--- src/rtl/button_step_ctrl.sv ---
// Button step controller: turns a debounced button level into one advance strobe per press,
// followed by auto-repeat strobes while the button stays held, and tracks the message position.
module button_step_ctrl #(
   parameter int unsigned HOLD_CYCLES   = 8,
   parameter int unsigned REPEAT_CYCLES = 4,
   parameter int unsigned MSG_LEN       = 16,
   parameter int unsigned IDX_W         = 4
) (
   input  logic             clk,
   input  logic             reset,
   input  logic             btn_debounc,
   output logic             step_pulse,
   output logic [IDX_W-1:0] char_index,
   output logic             held
);

   localparam int unsigned MAX_CNT = (HOLD_CYCLES > REPEAT_CYCLES) ? HOLD_CYCLES : REPEAT_CYCLES;
   localparam int unsigned CNT_W   = $clog2(MAX_CNT);

   typedef enum logic [1:0] {
      S_LOCK    = 2'd0,
      S_IDLE    = 2'd1,
      S_PRESSED = 2'd2,
      S_REPEAT  = 2'd3
   } state_t;

   state_t             r_state;
   state_t             w_state_nxt;
   logic [CNT_W-1:0]   r_cnt;
   logic [CNT_W-1:0]   w_cnt_nxt;
   logic               r_step_pulse;
   logic               w_pulse_nxt;
   logic [IDX_W-1:0]   r_char_index;
   logic [IDX_W-1:0]   w_idx_nxt;
   logic               r_held;
   logic               w_held_nxt;

   // Next state, hold/repeat counter and pulse decision; release always wins over a terminal count.
   always_comb begin
      w_state_nxt = r_state;
      w_cnt_nxt   = r_cnt;
      w_pulse_nxt = 1'b0;
      w_idx_nxt   = r_char_index;
      w_held_nxt  = 1'b0;

      case (r_state)
         S_LOCK: begin
            if (!btn_debounc) begin
               w_state_nxt = S_IDLE;
            end
         end
         S_IDLE: begin
            if (btn_debounc) begin
               w_state_nxt = S_PRESSED;
               w_cnt_nxt   = '0;
               w_pulse_nxt = 1'b1;
            end
         end
         S_PRESSED: begin
            if (!btn_debounc) begin
               w_state_nxt = S_IDLE;
            end else if (r_cnt == CNT_W'(HOLD_CYCLES - 1)) begin
               w_state_nxt = S_REPEAT;
               w_cnt_nxt   = '0;
               w_pulse_nxt = 1'b1;
            end else begin
               w_cnt_nxt = r_cnt + CNT_W'(1);
            end
         end
         S_REPEAT: begin
            if (!btn_debounc) begin
               w_state_nxt = S_IDLE;
            end else if (r_cnt == CNT_W'(REPEAT_CYCLES - 1)) begin
               w_cnt_nxt   = '0;
               w_pulse_nxt = 1'b1;
            end else begin
               w_cnt_nxt = r_cnt + CNT_W'(1);
            end
         end
         default: begin
            w_state_nxt = S_LOCK;
            w_cnt_nxt   = '0;
         end
      endcase

      if (w_pulse_nxt) begin
         w_idx_nxt = (r_char_index == IDX_W'(MSG_LEN - 1)) ? '0 : r_char_index + IDX_W'(1);
      end
      w_held_nxt = (w_state_nxt == S_REPEAT);
   end

   // State and registered outputs; reset drops into LOCK so a held button cannot fire.
   always_ff @(posedge clk) begin
      if (reset) begin
         r_state      <= S_LOCK;
         r_cnt        <= '0;
         r_step_pulse <= 1'b0;
         r_char_index <= '0;
         r_held       <= 1'b0;
      end else begin
         r_state      <= w_state_nxt;
         r_cnt        <= w_cnt_nxt;
         r_step_pulse <= w_pulse_nxt;
         r_char_index <= w_idx_nxt;
         r_held       <= w_held_nxt;
      end
   end

   assign step_pulse = r_step_pulse;
   assign char_index = r_char_index;
   assign held       = r_held;

endmodule

--- config.mk ---
export PLATFORM = asap7
export DESIGN_NAME = button_step_ctrl
export DESIGN_NICKNAME = d
export VERILOG_FILES = /design/src/rtl/button_step_ctrl.sv
export SDC_FILE = /design/constraint.sdc
export NUM_CORES = 1
export LEC_CHECK = 0
export ABC_CLOCK_PERIOD_IN_PS = 1090
export BUFFER_PORTS_ARGS = -buffer_cell BUFx2_ASAP7_75t_R
export CORE_UTILIZATION = 30
export CORNER = WC
export DETAILED_ROUTE_END_ITERATION = 10
export GPL_ROUTABILITY_DRIVEN = 0
export SYNTH_ARGS = -nofsm -noshare
export SYNTH_HDL_FRONTEND = slang
export SYNTH_SLANG_ARGS = --single-unit
--- constraint.sdc ---
# times in ps, capacitances in fF
create_clock -name clk -period 1090 [get_ports clk]
set_clock_uncertainty 20 [all_clocks]
set_input_delay 0 -clock clk [delete_from_list [all_inputs] [get_ports clk]]
set_output_delay 0 -clock clk [all_outputs]
set_load 2 [all_outputs]
# After elaboration in Yosys (flattened, before gate mapping)
# Cells that the tools add are included.
dict set report word_totals {
  inputBits 3
  elab_cells 39
  ff_bits 11
  output_inout_bits 6
}
dict set report classes {
  n_addsub 2
  reduce_logical 4
  n_mux 18
  eq_ne 10
}
# operator n
set op_table {}
lappend op_table {{$mux 3} 5}
lappend op_table {{$pmux 3 s3} 1}
lappend op_table {{$mux 2} 4}
lappend op_table {{$eq 2x2->1 const B} 3}
lappend op_table {{$ne 2x2->1 const B} 3}
lappend op_table {{$pmux 2 s3} 1}
lappend op_table {{$mux 1} 5}
lappend op_table {{$add 4x1->4 const B} 1}
lappend op_table {{$eq 4x4->1 const B} 1}
lappend op_table {{$mux 4} 1}
lappend op_table {{$reduce_and 4->1} 1}
lappend op_table {{$add 3x1->3 const B} 1}
lappend op_table {{$eq 3x2->1 const B} 1}
lappend op_table {{$eq 3x3->1 const B} 1}
lappend op_table {{$pmux 1 s3} 1}
lappend op_table {{$reduce_bool 3->1} 1}
lappend op_table {{$eq 2x1->1 const B} 1}
lappend op_table {{$logic_not 2->1} 1}
lappend op_table {{$reduce_or 2->1} 1}

# Logic depth before layout (Yosys ltp)
# Gate-level depths: netlist of run 1.
dict set report depth {
  word_depth 5
  ltp_mapped 6
  mapped_depth_nobuf 5
}

# Least setup slack after synthesis of run 1
# OpenSTA, ideal clock, no wires.
dict set report synth_timing {
  path_type {reg-to-reg}
  from {register r_state[0]}
  to {register r_char_index[2], in the netlist char_index[2]}
  path_slack_ps 721.2
  arrival_ps 321.9
  stages_incl_launch_ff 7
  n_path_buf 1
  synth_period_minus_slack_ps 368.8
  setup_time_ps 26.9
  required_time_ps 1043.1
  path_cell_list {DFFHQNx1 INVx1 OR5x1 AO31x2 OAI21x1 OA211x2 BUFx6f}
}
dict set report synth_via {
  elab_chain_cells 2
  word_cells_on_any_way 4
  classes_between {eq/ne (3); mux (1)}
}
# element line_no
set synth_lines {}
lappend synth_lines {{from (decl)} 27} ;# state_t r_state;
lappend synth_lines {{from (signal assigned)} 101} ;# r_state <= w_state_nxt;
lappend synth_lines {{$eq 2x2->1 or $eq 2x1->1 (tied branches)} 46} ;# case (r_state)
lappend synth_lines {{$pmux 1 s3 *} 46}
lappend synth_lines {{to (signal assigned)} 104} ;# r_char_index <= w_idx_nxt;
lappend synth_lines {{to (decl)} 33} ;# logic [IDX_W-1:0] r_char_index;
# Every way passes the cells marked *; elsewhere a longest branch is shown, timed or not.
# A chain may end at the register's enable or synchronous reset.

# Worst setup path after layout of run 1
dict set report layout_timing {
  from {register r_state[1]}
  to {register r_char_index[2], in the netlist char_index[2]}
}
# The elaborated chain is that of the path after synthesis.

==> results of run 1 <==
==> per-stage QoR <==
stage | hold WS (ps) | setup WS [ps] | instances
after floorplan | -25.14 | 721.2 | 64
after global placement | 16.87 | 733.9 | 104
after detailed placement | 16.37 | 731.1 | 104
after CTS | 11.33 | 730.2 | 113
after global routing | 12.50 | 721.6 | 113
final | 12.11 | 731.0 | 113
==> worst paths after layout <==
path / startpoint / endpoint / depth (start not counted)
setup / recovery: r_state[1] / char_index[2] / 4
hold / removal: btn_debounc / step_pulse / 4
setup reg to reg: r_state[1] / char_index[2] / 4
hold reg to reg: char_index[1] / char_index[1] / 1
==> cells in the final DEF (no fill, tap or decap) <==
cell,n
NOR3x1,1
AND3x1,4
DFFHQNx1,11
NOR2x1,3
OR5x1,1
OR4x2,2
BUFx2,17
INVx1,14
OAI21x1,5
OA211x2,2
AND4x1,1
AO31x2,1
NAND2x1,2
AND2x2,2
OR3x1,1
AO21x1,4
AO22x1,2
AOI21x1,2
OR2x2,1
OA21x2,1
==> final cells by class <==
cell class	instances	area (um^2)
fillers	129	15.08
flip-flops and latches	11	3.208
repair buffers	13	0.9477
clock buffers	4	0.2916
inverters	14	0.6124
multi-input cells	35	3.747
well taps	36	1.050
==> registers in the layout (all words and copies together), names as in the netlist <==
register and cells:
char_index 4, r_state 2, step_pulse 1, r_cnt 3, held 1
==> timing repair <==
item	CTS	global route
hold buffers	5	0
hold endpoints to repair	7	0
setup endpoints to repair	0	0
==> power breakdown <==
part | switching (W) | leakage, nW | internal [W] | total (W)
Sequential | 0.000000230 | 28.4 | 0.00000963 | 0.00000989
Combinational | 0.000000932 | 81.8 | 0.000000771 | 0.00000178
Clock | 0.00000295 | 3.77 | 0.00000289 | 0.00000584
Total | 0.00000411 | 114 | 0.0000133 | 0.0000175
==> cells by family after synthesis <==
group	count (synthesis)	share of synthesized area (%)
and+or+nand+nor	18	21.82
buffers and inverters	18	13.27
AOI/OAI and AO/OA	17	24.91
DFF	11	40.00
==> metal layers <==
metal	track usage, %	share of wire [%]	vias to the layer above
M1	-	-	236
M5	0.9298	2.7	0
M7	0	0	-
M4	2.895	10	9
M2	6.278	43	267
M6	0	0	0
M3	5.157	43	22
==> critical path, stage by stage (launching register included) <==
cell      delay, ps
DFFHQNx1        118
OR5x1            91
AO31x2           47
OAI21x1          20
OA211x2          43
==> flow_metrics.env, run 1 <==
export IMPL_status="complete, no violations"
export IMPL_leakage_nw=114.0
export IMPL_tightest_slew_ps=100.9
export IMPL_totalWireLength_um=110
export IMPL_cp_end_kind="flop"
export IMPL_drc=0
export IMPL_drv_slew=0
export IMPL_grt_pass1_wl_um=195
export IMPL_synth_fp_nets=67
export IMPL_ys_ff_latch=11
export IMPL_yosysWarnings=1
export IMPL_setup_tns_ps=0
export IMPL_ff2ff_setup_slack_ps=731
export IMPL_worstSetupPathType="flop to flop"
export IMPL_clk_latency_ps=58
export IMPL_crit_path_max_fanout=8
export IMPL_vias_per_cell=4.726
export IMPL_ir_drop_v=0.0007521
export IMPL_async_reset_ff_share_pct=0
export IMPL_yosys_top_cells_count="INVx1, DFFHQNx1, OAI21x1"
export IMPL_rsz0062_at_grt="false"
export IMPL_fp_dieW_um=7.170
export IMPL_area_delta_synth_final_pct=22.91
export IMPL_drtPass1Iterations=2
export IMPL_core_area_um2=24.93
export IMPL_post_synth_top_area_cell="DFFHQNx1"
export IMPL_relSlewSlack_pct=68.46
export IMPL_grt_max_degree=9
export IMPL_finalInstanceArea_um2=9.856
export IMPL_cts_repair_resized=0
export IMPL_wl_m2_um=47
export IMPL_dieHeight_um=7.170
export IMPL_cts_setup_buffers=0
export IMPL_synth_area_um2=8.019
export IMPL_final_core_util_pct=39.53
export IMPL_routed_via_count=534
export IMPL_clock_root_buffer="BUFx2"
export IMPL_fmax_mhz=2786
export IMPL_numCtsBuffers=3
export IMPL_drive_above_1_share_pct=33.77
export IMPL_drtIter0Drc=13
export IMPL_clockBufferDepth=2
export IMPL_yosysMostFrequentCell="INVx1"
export IMPL_placed_area_um2=9.200
export IMPL_grt_ovfl_total=0
export IMPL_power_w=0.00001751
export IMPL_cts_tree="built"
export IMPL_h_tree_depth=1
export IMPL_cts_sinks=11
export IMPL_grt_pass1_vias=496
export IMPL_diodes=0
export IMPL_nNetsFinal=81
export IMPL_routed_wl_m3_um=47
export IMPL_syn_instance_count=64
export IMPL_io_pins=9
export IMPL_antenna_left=0
export IMPL_m4WireLength_um=11
export IMPL_worstPathArrival_ps=379
export IMPL_grt_usage_pct=3.063
export IMPL_path_clk_slew_ps=31
export IMPL_portBuffers=8
export IMPL_pwr_density_cell_nw_per_um2=1776
export IMPL_hpwl_um=83.70
export IMPL_synth_top_cell_area_share_pct=40.00
export IMPL_start_kind="flop"
export IMPL_hp_class="input pin to flop"
export IMPL_synth_top_flop_cell="DFFHQNx1"
export IMPL_wire_per_inst_um=0.9735
export IMPL_synthDistinctLibCells=22
export IMPL_period_minus_slack_ps=359.0
export IMPL_synthTopCellsByArea="DFFHQNx1, INVx1, OAI21x1"
export IMPL_maxCapViolCount=0
export IMPL_start_util_pct=32.16
export IMPL_min_period_over_period_pct=32.94
export IMPL_syn_avg_cell_area_um2=0.1253
export IMPL_die_area_um2=51.41
export IMPL_rows=18
export IMPL_finalSetupViolCount=0
export IMPL_hold_viol=0
export IMPL_seq_area_frac_synth_pct=40.00
export IMPL_cp_required_ps=1110
(Power assumes the default switching activity.)
==> run 2, diff against run 1 <==
--- a/config.mk
+++ b/config.mk
@@ -5,7 +5,8 @@
 export SDC_FILE = /design/constraint.sdc
 export NUM_CORES = 1
 export LEC_CHECK = 0
-export ABC_CLOCK_PERIOD_IN_PS = 1090
+export ABC_AREA = 1
+export ABC_CLOCK_PERIOD_IN_PS = 350
 export BUFFER_PORTS_ARGS = -buffer_cell BUFx2_ASAP7_75t_R
 export CORE_UTILIZATION = 30
 export CORNER = WC
==> constraint.sdc (replaced) <==
# times in ps, capacitances in fF
create_clock -name clk -period 350 [get_ports clk]
set_clock_uncertainty 20 [all_clocks]
set_input_delay 0 -clock clk [delete_from_list [all_inputs] [get_ports clk]]
set_output_delay 0 -clock clk [all_outputs]
set_load 2 [all_outputs]
==> run 2 against run 1 <==
Net effect: global-route usage is 0.17 points higher; setup slack worse by 710 ps; largest cell class unchanged; via count up 11%; synthesized cell count is 7.8% higher.
==> flow_metrics.env, run 2 <==
export IMPL_nNetsFinal=93
export IMPL_wire_per_inst_um=1.016
export IMPL_start_kind="flop"
export IMPL_post_synth_top_area_cell="DFFHQNx1"
export IMPL_status="complete, no violations"
export IMPL_pwr_density_cell_nw_per_um2=4964
export IMPL_clk_latency_ps=59
export IMPL_ff2ff_setup_slack_ps=23
export IMPL_grt_usage_pct=3.232
export IMPL_fin_cells=127
export IMPL_relSlewSlack_pct=67.26
export IMPL_async_reset_ff_share_pct=0
export IMPL_leakage_nw=127.4
export IMPL_synthTopCellsByArea="DFFHQNx1, OAI21x1, NAND2x1"
export IMPL_cp_end_kind="flop"
export IMPL_ir_drop_v=0.001626
export IMPL_grt_max_degree=8
export IMPL_portBuffers=8
export IMPL_clockBufferDepth=2
export IMPL_min_period_over_period_pct=93.33
export IMPL_yosysWarnings=1
export IMPL_totalWireLength_um=129
export IMPL_mostFrequentLayoutCells="BUFx2, DFFHQNx1, OAI21x1, NAND2x1, INVx1"
export IMPL_setup_tns_ps=0
export IMPL_drive_above_1_share_pct=35.96
export IMPL_ys_ff_latch=11
export IMPL_synthDistinctLibCells=19
export IMPL_rsz0062_at_grt="false"
export IMPL_seq_power_share_pct=53.8
export IMPL_vias_per_cell=4.685
export IMPL_layout_commonest_cell="BUFx2"
export IMPL_drtPass1Iterations=2
export IMPL_cp_required_ps=386
export IMPL_m4WireLength_um=6
export IMPL_p_int_w=0.00004148
export IMPL_drv_slew=0
export IMPL_p_sw_share_pct=26.67
export IMPL_min_to="r_cnt[1]"
export IMPL_synth_fp_nets=72
export IMPL_area_delta_synth_final_pct=28.94
export IMPL_drc=0
export IMPL_syn_instance_count=69
export IMPL_clkPwrFrac_pct=33.6
export IMPL_drtIter0Drc=5
export IMPL_syn_avg_cell_area_um2=0.1285
export IMPL_path_clk_slew_ps=33
export IMPL_worstSetupPathType="flop to flop"
export IMPL_fmax_mhz=3061
export IMPL_yosysMostFrequentCell="DFFHQNx1"
export IMPL_synth_top_flop_cell="DFFHQNx1"
export IMPL_cts_setup_buffers=0
export IMPL_cts_sinks=11
export IMPL_worstPathArrival_ps=362
export IMPL_rows=19
export IMPL_hold_viol=0
export IMPL_largest_reg_flops=4
export IMPL_routed_via_count=595
export IMPL_dieHeight_um=7.435
export IMPL_die_area_um2=55.28
export IMPL_routed_wl_m3_um=60
export IMPL_grt_ovfl_total=0
export IMPL_placed_cells=117
export IMPL_tightest_slew_ps=104.8
export IMPL_yosys_top_cells_count="DFFHQNx1, NAND2x1, OAI21x1"
export IMPL_hpwl_um=103.9
export IMPL_hp_class="input pin to flop"
export IMPL_clock_root_buffer="BUFx2"
export IMPL_fp_dieW_um=7.435
export IMPL_h_tree_depth=1
export IMPL_grt_pass1_vias=620
export IMPL_switching_power_w=0.00001513
export IMPL_reg2regPathDepth=6
export IMPL_synth_area_um2=8.865
export IMPL_core_area_um2=27.70
export IMPL_grt_pass1_wl_um=235
export IMPL_finalSetupViolCount=0
export IMPL_synth_top_cell_area_share_pct=36.18
export IMPL_maxUsedRoutingLayer="M5"
export IMPL_diodes=0
export IMPL_seq_area_frac_synth_pct=36.18
export IMPL_crit_path_max_fanout=6
export IMPL_reg2reg_from="r_state[1]"
export IMPL_cts_tree="built"
export IMPL_wl_m2_um=54
export IMPL_start_util_pct=32.00
export IMPL_cts_repair_resized=0
export IMPL_maxCapViolCount=0
export IMPL_r2r_end="char_index[0]"
export IMPL_hold_start="reset"
export IMPL_antenna_left=0
export IMPL_p_comb_share_pct=12.5
export IMPL_worstHoldPathCells=5
export IMPL_io_pins=9
export IMPL_numCtsBuffers=3
export IMPL_period_minus_slack_ps=326.7
run 2: cell types whose count changed in the layout (fill, tap and decap cells not counted), moves of 4 or more:
cell / change
AOI21x1: +4
INVx1: -5
NAND2x1: +8
BUFx2: +4
OAI21x1: +5
run 2: layout make-up:
type	count	area, um^2
fillers	149	16.27
multi-input cells	44	4.928
flip-flops and latches	11	3.208
repair buffers	17	1.239
well taps	38	1.108
inverters	13	0.6561
clock buffers	4	0.2916
run 2: logic make-up after synthesis:
kind of cell,Yosys count,share of synthesized area [%]
buf+inv,14,8.224
flops,11,36.18
compound gates,21,28.29
xor+xnor,2,3.618
simple gates,21,23.68
run 2: how the worst max path moves through the flow:
stage	from	to	slack, ps	cells past startpoint
CTS	r_state[1]	char_index[3]	24	6
global placement	r_state[1]	char_index[3]	32	6
floorplan	r_state[1]	char_index[0]	40	6
finish	r_state[1]	char_index[0]	23	6
detailed placement	r_state[1]	char_index[0]	26	6
global route	r_state[1]	char_index[0]	13	6
run 2: worst max-delay path: stages, from the launching register on:
cell and delay [ps]:
DFFHQNx1 106, INVx4 32, OAI21x1 37, NAND2x2 44, NOR2x2 38, NAND2x1 28, AOI21x1 17
run 2: repair_timing:
item                                    CTS  global route
endpoints found under the setup margin    0             0
hold endpoints to repair                 11             0
hold buffers                              6             0
run 2: power groups by stage:
stage               Clock [W]  Sequential (W)  Combinational [W]
floorplan                   0       0.0000317         0.00000497
global placement            0       0.0000317         0.00000621
detailed placement          0       0.0000317         0.00000625
CTS                 0.0000192       0.0000306         0.00000714
global route        0.0000203       0.0000305         0.00000750
finish              0.0000191       0.0000305         0.00000710
run 2: stage by stage:
stage	area [um^2]	hold slack, ps	power, W	util [%]	setup slack (ps)
6_report	11.43	5.552	0.00005674	41.26	23.35
5_1_grt	11.43	9.625	0.00005831	41.26	12.84
4_1_cts	11.43	6.647	0.00005692	41.26	23.95
3_5_place_dp	10.70	14.12	0.00003792	38.63	26.47
3_3_place_gp	10.70	13.33	0.00003788	38.63	31.56
2_1_floorplan	8.865	-25.53	0.00003662	-	39.85
run 2: per-layer routing:
layer	global-route usage, %	up-vias
M5	2.365	0
M1	-	258
M4	0.7246	9
M7	0	-
M2	6.450	303
M3	6.302	25
M6	0	0
==> run 3, diff against run 2 <==
--- a/config.mk
+++ b/config.mk
@@ -6,12 +6,13 @@
 export NUM_CORES = 1
 export LEC_CHECK = 0
 export ABC_AREA = 1
-export ABC_CLOCK_PERIOD_IN_PS = 350
+export ABC_CLOCK_PERIOD_IN_PS = 270
 export BUFFER_PORTS_ARGS = -buffer_cell BUFx2_ASAP7_75t_R
 export CORE_UTILIZATION = 30
 export CORNER = WC
 export DETAILED_ROUTE_END_ITERATION = 10
 export GPL_ROUTABILITY_DRIVEN = 0
+export PLACE_DENSITY = 0.59
 export SYNTH_ARGS = -nofsm -noshare
 export SYNTH_HDL_FRONTEND = slang
 export SYNTH_SLANG_ARGS = --single-unit
==> constraint.sdc (replaced) <==
# times in ps, capacitances in fF
create_clock -name clk -period 270 [get_ports clk]
set_clock_uncertainty 20 [all_clocks]
set_input_delay 0 -clock clk [delete_from_list [all_inputs] [get_ports clk]]
set_output_delay 0 -clock clk [all_outputs]
set_load 2 [all_outputs]
==> run 3 against run 2 <==
Net effect: the run now ends with setup timing unresolved; global-route usage rose by 0.56 points; core utilization rose by 8.2 points; cell count rose by 17%; critical endpoint is now char_index[3].
==> flow_metrics.env, run 3 (same netlist as run 2, synthesis figures left out) <==
export IMPL_fmax_mhz=3315
export IMPL_finalSetupViolCount=10
export IMPL_reg2regPathDepth=6
export IMPL_tightest_slew_ps=80.18
export IMPL_clk_latency_ps=61
export IMPL_start_kind="flop"
export IMPL_placed_cells=130
export IMPL_mostFrequentLayoutCells="BUFx2, DFFHQNx1, OAI21x1, NAND2x1, BUFx3"
export IMPL_core_area_um2=27.70
export IMPL_drv_slew=0
export IMPL_rows=19
export IMPL_dieHeight_um=7.435
export IMPL_min_to="r_state[0]"
export IMPL_diodes=0
export IMPL_grt_ovfl_total=0
export IMPL_grt_max_degree=10
export IMPL_grt_pass1_vias=677
export IMPL_fin_cells=149
export IMPL_path_cells="INVx4, NAND2x1, OAI21x1, BUFx3, OAI21x1, AOI21x1"
export IMPL_cp_end_kind="flop"
export IMPL_clockBufferDepth=2
export IMPL_status="finished, violations left"
export IMPL_setup_tns_ps=-181.2
export IMPL_pwr_density_cell_nw_per_um2=6405
export IMPL_worstHoldPathCells=5
export IMPL_power_w=0.00008769
export IMPL_start_util_pct=32.00
export IMPL_grt_pass1_wl_um=272
export IMPL_violations="setup timing"
export IMPL_worstSetupPathType="flop to flop"
export IMPL_holdWs_ps=12.18
export IMPL_slowest_delay_ps=106
export IMPL_drc=0
export IMPL_wire_per_inst_um=1.034
export IMPL_hold_start="btn_debounc"
export IMPL_cp_required_ps=289
export IMPL_die_area_um2=55.28
export IMPL_io_pins=9
export IMPL_vias_per_cell=4.409
export IMPL_leakage_nw=187.6
export IMPL_hpwl_um=118.8
export IMPL_antenna_left=0
export IMPL_r2r_end="char_index[3]"
export IMPL_drtIter0Drc=4
export IMPL_fp_dieW_um=7.435
export IMPL_worstPathArrival_ps=321
export IMPL_totalWireLength_um=154
export IMPL_relSlewSlack_pct=74.94
export IMPL_rsz0062_at_grt="true"
export IMPL_ir_drop_v=0.003087
export IMPL_crit_path_start="r_state[1]"
export IMPL_area_delta_synth_final_pct=54.43
export IMPL_final_core_util_pct=49.42
export IMPL_setup_slack_ps=-31.66
export IMPL_cp_common_cell="OAI21x1"
export IMPL_layout_commonest_cell="BUFx2"
export IMPL_portBuffers=8
export IMPL_maxCapViolCount=0
export IMPL_routed_via_count=657
export IMPL_hold_viol=0
export IMPL_cts_tree="built"
export IMPL_grt_usage_pct=3.792
export IMPL_cts_sinks=11
export IMPL_largest_reg_flops=4
export IMPL_reg2reg_from="r_state[1]"
export IMPL_h_tree_depth=1
export IMPL_path_clk_slew_ps=34
export IMPL_clock_root_buffer="BUFx2"
export IMPL_ff2ff_setup_slack_ps=-32
export IMPL_period_minus_slack_ps=301.7
export IMPL_min_period_over_period_pct=111.7
export IMPL_cp_slowest_cell="DFFHQNx1"
export IMPL_numCtsBuffers=3
export IMPL_crit_path_max_fanout=4
export IMPL_nNetsFinal=115
export IMPL_hp_class="input pin to flop"
export IMPL_drive_above_1_share_pct=51.35
export IMPL_drtPass1Iterations=2
## run 3: where the power goes
part           switching (W)  internal [W]
Sequential       0.000000647     0.0000386
Clock              0.0000138     0.0000210
Combinational     0.00000677    0.00000666
## run 3: through the flow
| stage | setup slack [ps] | instance area [um^2] |
|---|---|---|
| after detailed placement | -34.67 | 11.69 |
| after global routing | -43.66 | 13.69 |
| final | -31.66 | 13.69 |
| after CTS | -32.97 | 13.31 |
| after floorplan | -39.66 | 8.879 |
| after global placement | -28.52 | 11.69 |
## run 3: per-layer routing
metal  global-route usage [%]  routed length [um]  vias up  share of wire, %
M7                          0                   0        -                 0
M1                          -                   -      302                 -
M4                      1.087                   6        7               3.9
M5                      1.922                   4        0               2.6
M6                          0                   0        0                 0
M3                      7.739                  79       15                51
M2                      7.712                  63      333                41
## run 3: repair_timing
item,CTS,global route
cloned,0,0
pin swaps,5,5
setup buffers,7,2
endpoints found under the setup margin,13,14
resized for setup,9,7
hold endpoints to repair,11,0
hold buffers,6,0
## run 3: cell type report
| type | count | area, um^2 |
|---|---|---|
| Fill cell | 143 | 14.01 |
| Timing Repair Buffer | 39 | 3.281 |
| Multi-Input combinational cell | 44 | 4.986 |
| Sequential cell | 11 | 3.208 |
| Tap cell | 38 | 1.108 |
| Clock buffer | 4 | 0.4228 |
| Inverter | 13 | 0.6853 |
## run 3: how the worst max path moves through the flow
stage	to	slack, ps	cells past startpoint
final	char_index[3]	-32	6
after global routing	char_index[3]	-44	6
after CTS	char_index[3]	-33	6
after detailed placement	char_index[3]	-35	6
after global placement	char_index[2]	-29	6
after floorplan	char_index[0]	-40	6
## run 3: critical path: cells and delay by family (launching register included)
kind | cells | cell delay, ps
AND/OR/NAND/NOR | 1 | 17
flip-flops | 1 | 106
AO/OA/AOI/OAI | 3 | 69
buffers and inverters | 2 | 69
